## src/rtl/huffman_tree.sv

```systemverilog
// Huffman tree builder for ten 9-bit leaf frequencies.
// Runs nine merge steps, one per clock. Each step combines the two
// lightest active nodes into a new internal node (10..18).
// Records of the first eight merges are presented on Tree0..Tree7.
// The children of the final root merge are visible only on m1/m2.
module huffman_tree (
    input  logic        Clk_in,
    input  logic        n_Rst,
    input  logic        Start_tree,
    input  logic [8:0]  Num0,
    input  logic [8:0]  Num1,
    input  logic [8:0]  Num2,
    input  logic [8:0]  Num3,
    input  logic [8:0]  Num4,
    input  logic [8:0]  Num5,
    input  logic [8:0]  Num6,
    input  logic [8:0]  Num7,
    input  logic [8:0]  Num8,
    input  logic [8:0]  Num9,
    output logic [14:0] Tree0,
    output logic [14:0] Tree1,
    output logic [14:0] Tree2,
    output logic [14:0] Tree3,
    output logic [14:0] Tree4,
    output logic [14:0] Tree5,
    output logic [14:0] Tree6,
    output logic [14:0] Tree7,
    output logic [4:0]  m1,
    output logic [4:0]  m2
);

    typedef enum logic [1:0] {IDLE, MERGE, DONE} state_t;

    state_t      state;
    logic [3:0]  step;
    logic [12:0] weight [0:18];
    logic [18:0] active;
    logic [14:0] tree_reg [0:7];
    logic [8:0]  num_in [0:9];

    logic [4:0]  sel1;
    logic [4:0]  sel2;
    logic [12:0] w1;
    logic [12:0] w2;
    logic        found1;
    logic        found2;
    logic [4:0]  new_idx;
    logic [12:0] sum_w;

    assign num_in[0] = Num0;
    assign num_in[1] = Num1;
    assign num_in[2] = Num2;
    assign num_in[3] = Num3;
    assign num_in[4] = Num4;
    assign num_in[5] = Num5;
    assign num_in[6] = Num6;
    assign num_in[7] = Num7;
    assign num_in[8] = Num8;
    assign num_in[9] = Num9;

    assign Tree0 = tree_reg[0];
    assign Tree1 = tree_reg[1];
    assign Tree2 = tree_reg[2];
    assign Tree3 = tree_reg[3];
    assign Tree4 = tree_reg[4];
    assign Tree5 = tree_reg[5];
    assign Tree6 = tree_reg[6];
    assign Tree7 = tree_reg[7];

    assign new_idx = 5'(step) + 5'd10;
    assign sum_w   = w1 + w2;

    // Pick the two lightest active nodes; the ascending scan with a strict
    // less-than keeps the lower index on equal weights.
    always_comb begin
        sel1   = '0;
        w1     = '0;
        found1 = 1'b0;
        sel2   = '0;
        w2     = '0;
        found2 = 1'b0;
        for (int i = 0; i < 19; i++) begin
            if (active[i] && (!found1 || weight[i] < w1)) begin
                sel1   = 5'(i);
                w1     = weight[i];
                found1 = 1'b1;
            end
        end
        for (int i = 0; i < 19; i++) begin
            if (active[i] && (5'(i) != sel1) && (!found2 || weight[i] < w2)) begin
                sel2   = 5'(i);
                w2     = weight[i];
                found2 = 1'b1;
            end
        end
    end

    // Control FSM with node weights, active flags and registered outputs.
    always_ff @(posedge Clk_in) begin
        if (n_Rst) begin
            state  <= IDLE;
            step   <= '0;
            active <= '0;
            m1     <= '0;
            m2     <= '0;
            for (int i = 0; i < 19; i++) begin
                weight[i] <= '0;
            end
            for (int i = 0; i < 8; i++) begin
                tree_reg[i] <= '0;
            end
        end else begin
            case (state)
                IDLE: begin
                    if (Start_tree) begin
                        for (int i = 0; i < 10; i++) begin
                            weight[i] <= {4'b0000, num_in[i]};
                        end
                        for (int i = 10; i < 19; i++) begin
                            weight[i] <= '0;
                        end
                        for (int i = 0; i < 8; i++) begin
                            tree_reg[i] <= '0;
                        end
                        active <= 19'h003FF;
                        m1     <= '0;
                        m2     <= '0;
                        step   <= '0;
                        state  <= MERGE;
                    end
                end
                MERGE: begin
                    m1               <= sel1;
                    m2               <= sel2;
                    weight[new_idx]  <= sum_w;
                    active[sel1]     <= 1'b0;
                    active[sel2]     <= 1'b0;
                    active[new_idx]  <= 1'b1;
                    if (step < 4'd8) begin
                        tree_reg[step[2:0]] <= {sel1, sel2, new_idx};
                        step                <= step + 4'd1;
                    end else begin
                        state <= DONE;
                    end
                end
                DONE: begin
                    if (!Start_tree) begin
                        state <= IDLE;
                    end
                end
                default: begin
                    state <= IDLE;
                end
            endcase
        end
    end

endmodule

```

## config.mk

```make
export PLATFORM = asap7
export DESIGN_NAME = huffman_tree
export DESIGN_NICKNAME = d
export VERILOG_FILES = /design/src/rtl/huffman_tree.sv
export SDC_FILE = /design/constraint.sdc
export NUM_CORES = 2
export LEC_CHECK = 0
export BUFFER_PORTS_ARGS = -buffer_cell BUFx3_ASAP7_75t_R
export CAP_MARGIN = 20
export CORE_MARGIN = 1.5
export CORE_UTILIZATION = 35
export CORNER = WC
export CTS_CLUSTER_DIAMETER = 20
export DETAILED_ROUTE_END_ITERATION = 7
export PLACE_DENSITY = 0.59
export REMOVE_ABC_BUFFERS = 1
export SYNTH_ARGS = -nofsm -noshare
export SYNTH_HDL_FRONTEND = slang
export SYNTH_SLANG_ARGS = --single-unit
```

## constraint.sdc

```tcl
# times in ps, capacitances in fF
create_clock -name Clk_in -period 31300 [get_ports Clk_in]
set_input_delay 6260 -clock Clk_in [delete_from_list [all_inputs] [get_ports Clk_in]]
set_output_delay 6260 -clock Clk_in [all_outputs]
set_load 10 [all_outputs]
```

==> flow_metrics.py <==
metrics = {
    "global_route": {
        "use_m3_pct": 21.9,
        "grt_remaining_overflow": 0,
        "grtUsagem4_pct": 3.10,
        "busiest_layer": "M2",
        "use_m2_pct": 25.1,
        "grt_pass1_wl_um": 24800,
        "grt_max_degree": 79,
        "track_usage_pct": 10.8,
        "grt_pass1_vias": 39100,
    },
    "clocking": {
        "post-cts-setup-buffer-count": 0,
        "cts.sinks": 362,
        "numCtsBuffers": 26,
        "root_buffer": "BUFx8",
        "hold_buffers": 0,
        "cts_buffer_depth": 3,
        "clk_latency_ps": 152,
        "cts_tree": "done",
        "cts_resized": 0,
        "htree_levels": 1,
        "clkTransAtPathRegs_ps": 24,
    },
    "critical_path": {
        "r2r_cells": 195,
        "critPathMaxFanout": 35,
        "critical_path_class": "reg -> reg",
        "crit_family": "compound AO/OA/AOI/OAI gates",
        "start_kind": "flip-flop",
        "r2r_end": "weight[12][10]$_SDFFCE_PN0P_",
        "worstSetupEndpointType": "flip-flop",
        "cpPeakStageDelay_ps": 148,
        "worstPathRequired_ps": 31415,
        "timing.critical_path.mode_cell": "AO21x1",
        "critPathArrivalTime_ps": 13242,
        "worst_r2r_startpoint": "active[0]$_SDFFE_PP0P_",
        "critical_path.slowest_cell": "AO21x1",
        "regToRegSetupSlack_ps": 18173,
        "path_buf_inv": 6,
    },
    "drt": {
        "detail_route.wl_per_cell_um": 3.48,
        "vias": 46700,
        "firstDrtPassIters": 5,
        "drtAntennaViolNets": 0,
        "drt_iter0_markers": 1254,
        "viasPerCell": 9.26,
        "drc": 0,
        "wirelength_um": 17600,
    },
    "floorplan": {
        "fp.dieH_um": 42.9,
        "fp.dieArea_mm2": 0.00184,
        "die_w_um": 42.9,
        "rows": 147,
        "core_mm2": 0.00158,
        "ios": 223,
        "initial_utilization_pct": 35.2,
    },
    "placed_design": {
        "dp_cells": 5003,
        "hpwlAfterDp_um": 13500,
        "io_buffers": 222,
        "finalWeightedCongestion": 0.629,
    },
    "synth": {
        "synth_flop_cell": "DFFHQNx1",
        "syn_area_per_cell_um2": 0.114,
        "synthesis.area_um2": 557,
        "ys_warn_count": 1,
        "synth-seq-cells": 362,
        "async_flop_share_pct": 0,
        "ys_types": 61,
        "synth_cells": 4870,
        "yosysSeqAreaShare_pct": 19.0,
    },
    "cells_and_area": {
        "nets": 4757,
        "final_util_pct": 35.4,
        "antenna_cells": 0,
        "fillCellCount": 7789,
        "largest_reg_flops": 207,
        "drive_gt1_share_pct": 33.0,
        "syn_to_final_growth_pct": 0.477,
        "finalNonFillerCells": 5051,
    },
    "worst_hold_path": {
        "holdPathEnd": "m2[4]$_SDFFE_PP0P_",
        "min_from": "m2[4]$_SDFFE_PP0P_",
        "hold_depth": 1,
        "hold_path.class": "reg -> reg",
    },
    "timing": {
        "final_hold_viol_count": 0,
        "relSlewSlack_pct": 9.59,
        "rsz0062_at_grt": "false",
        "period_needed_ps": 13127,
        "final-setup-viol-count": 0,
        "skew_ps": 20.5,
        "report.final.slew_viol_count": 0,
        "max_freq_mhz": 76.2,
        "fin_crit_sh_pct": 41.9,
        "tightest_slew_ps": 289,
        "setup-tns-final_ps": 0,
    },
    "power_and_ir_drop": {
        "power.total_uw": 133,
        "leakage_uw": 7.10,
        "powerDensity_mw_per_mm2": 239,
        "peakVddDrop_mv": 0.162,
    },
    "status": {
        "outcome": "finished clean",
    },
    "job": {
        "cap_viol_max_count": 0,
    },
}
## where the power goes
part | switching [µW] | leakage (µW) | total, µW | internal (µW)
combinational | 57.5 | 5.91 | 109 | 45.8
clock | 4.63 | 0.241 | 10.4 | 5.54
sequential | 1.16 | 0.943 | 13.9 | 11.8
## cells in the mapped netlist, types with 10 or more instances
cell type	number	share of area (%)
OR5x1	17	0.36
OA22x2	25	0.65
BUFx4	22	0.40
OR3x1	273	4.3
AOI21x1	127	2.7
OR4x1	55	1.0
OAI21x1	148	3.1
XNOR2x2	85	2.4
MAJx2	57	1.3
BUFx4f	71	1.5
AO221x1	58	1.5
AO22x1	74	1.7
AND3x1	198	3.1
AOI221x1	26	0.95
NOR3x1	20	0.58
OA33x2	12	0.31
BUFx3	58	0.91
AND5x1	14	0.29
AO31x2	28	1.2
NOR2x1	134	2.1
OR2x2	97	1.5
DFFHQNx1	362	19
OAI22x1	26	0.68
OA31x2	18	0.71
NAND3x1	29	0.84
AO21x1	476	7.5
AND2x2	236	3.7
AO32x1	94	2.0
BUFx2	314	4.1
NAND2x1	404	6.3
AO33x2	10	0.26
BUFx6f	31	0.81
XOR2x2	16	0.46
AND4x1	57	1.0
AOI211x1	42	1.3
OA21x2	248	4.5
OA211x2	256	5.4
AOI22x1	21	0.55
AO211x2	66	2.8
INVx1	481	3.8
## layer usage
layer	wire [µm]	part of all wire (%)
M2	6550	37
M3	8420	48
M4	2010	11
M5	575	3.3
M6	11	0.063
M7	2	0.011
## stage by stage
stage / setup WS (ps) / hold slack [ps] / instance area, µm²
floorplan: 19040 / 74.7 / 512
global placement: 18616 / 77.2 / 546
detailed placement: 18425 / 78.2 / 546
CTS: 18393 / 79.1 / 559
global route: 17828 / 81.7 / 559
finish: 18173 / 79.1 / 559
## worst register-to-register path, delay by kind of cell, from the launching register on
family,cells,stage delay (ps)
AO/OA/AOI/OAI,119,7773
AND/OR/NAND/NOR,55,3928
XOR/XNOR,11,640
buffers and inverters,6,493
adder cells (fa/ha/maj),4,182
flip-flops,1,74
## area by class of cell
class | instances | area [µm²] | share of cell area, %
clock buffers | 38 | 10.1 | 1.80
clock inverters | 10 | 2.92 | 0.521
inverters | 486 | 21.4 | 3.82
multi-input cells | 3518 | 386 | 68.9
flip-flops and latches | 362 | 106 | 18.9
well taps | 368 | 10.7 | 1.92
repair buffers | 269 | 23.1 | 4.13
## worst max-delay path by stage
stage / slack (ps) / cells past startpoint / startpoint / endpoint
3_3_place_gp: 18616 / 196 / active[0]$_SDFFE_PP0P_ / weight[12][10]$_SDFFCE_PN0P_
5_1_grt: 17828 / 195 / active[0]$_SDFFE_PP0P_ / weight[12][12]$_SDFFCE_PN0P_
2_1_floorplan: 19040 / 190 / active[0]$_SDFFE_PP0P_ / weight[12][10]$_SDFFCE_PN0P_
6_report: 18173 / 195 / active[0]$_SDFFE_PP0P_ / weight[12][10]$_SDFFCE_PN0P_
3_5_place_dp: 18425 / 195 / active[0]$_SDFFE_PP0P_ / weight[12][10]$_SDFFCE_PN0P_
4_1_cts: 18393 / 195 / active[0]$_SDFFE_PP0P_ / weight[12][10]$_SDFFCE_PN0P_
## placed cells by master (no fill, tap or decap), drive strengths merged, types with 201 or more instances in the layout
cell	n
NAND2	412
AND3	201
AND2	239
DFFHQN	362
OA21	248
OR3	275
AO21	485
BUF	307
OA211	256
INV	488
## cell families after synthesis
logic type | after synthesis | share of synthesized area (%)
DFF | 362 | 19.0
xor gates and xnor gates | 105 | 3.04
buffers and inverters | 990 | 11.8
and+or+nand+nor | 1562 | 25.9
AOI/OAI and AO/OA | 1793 | 38.9
adders and majority gates | 58 | 1.38
Note: power is estimated with default switching activity, not from simulation.
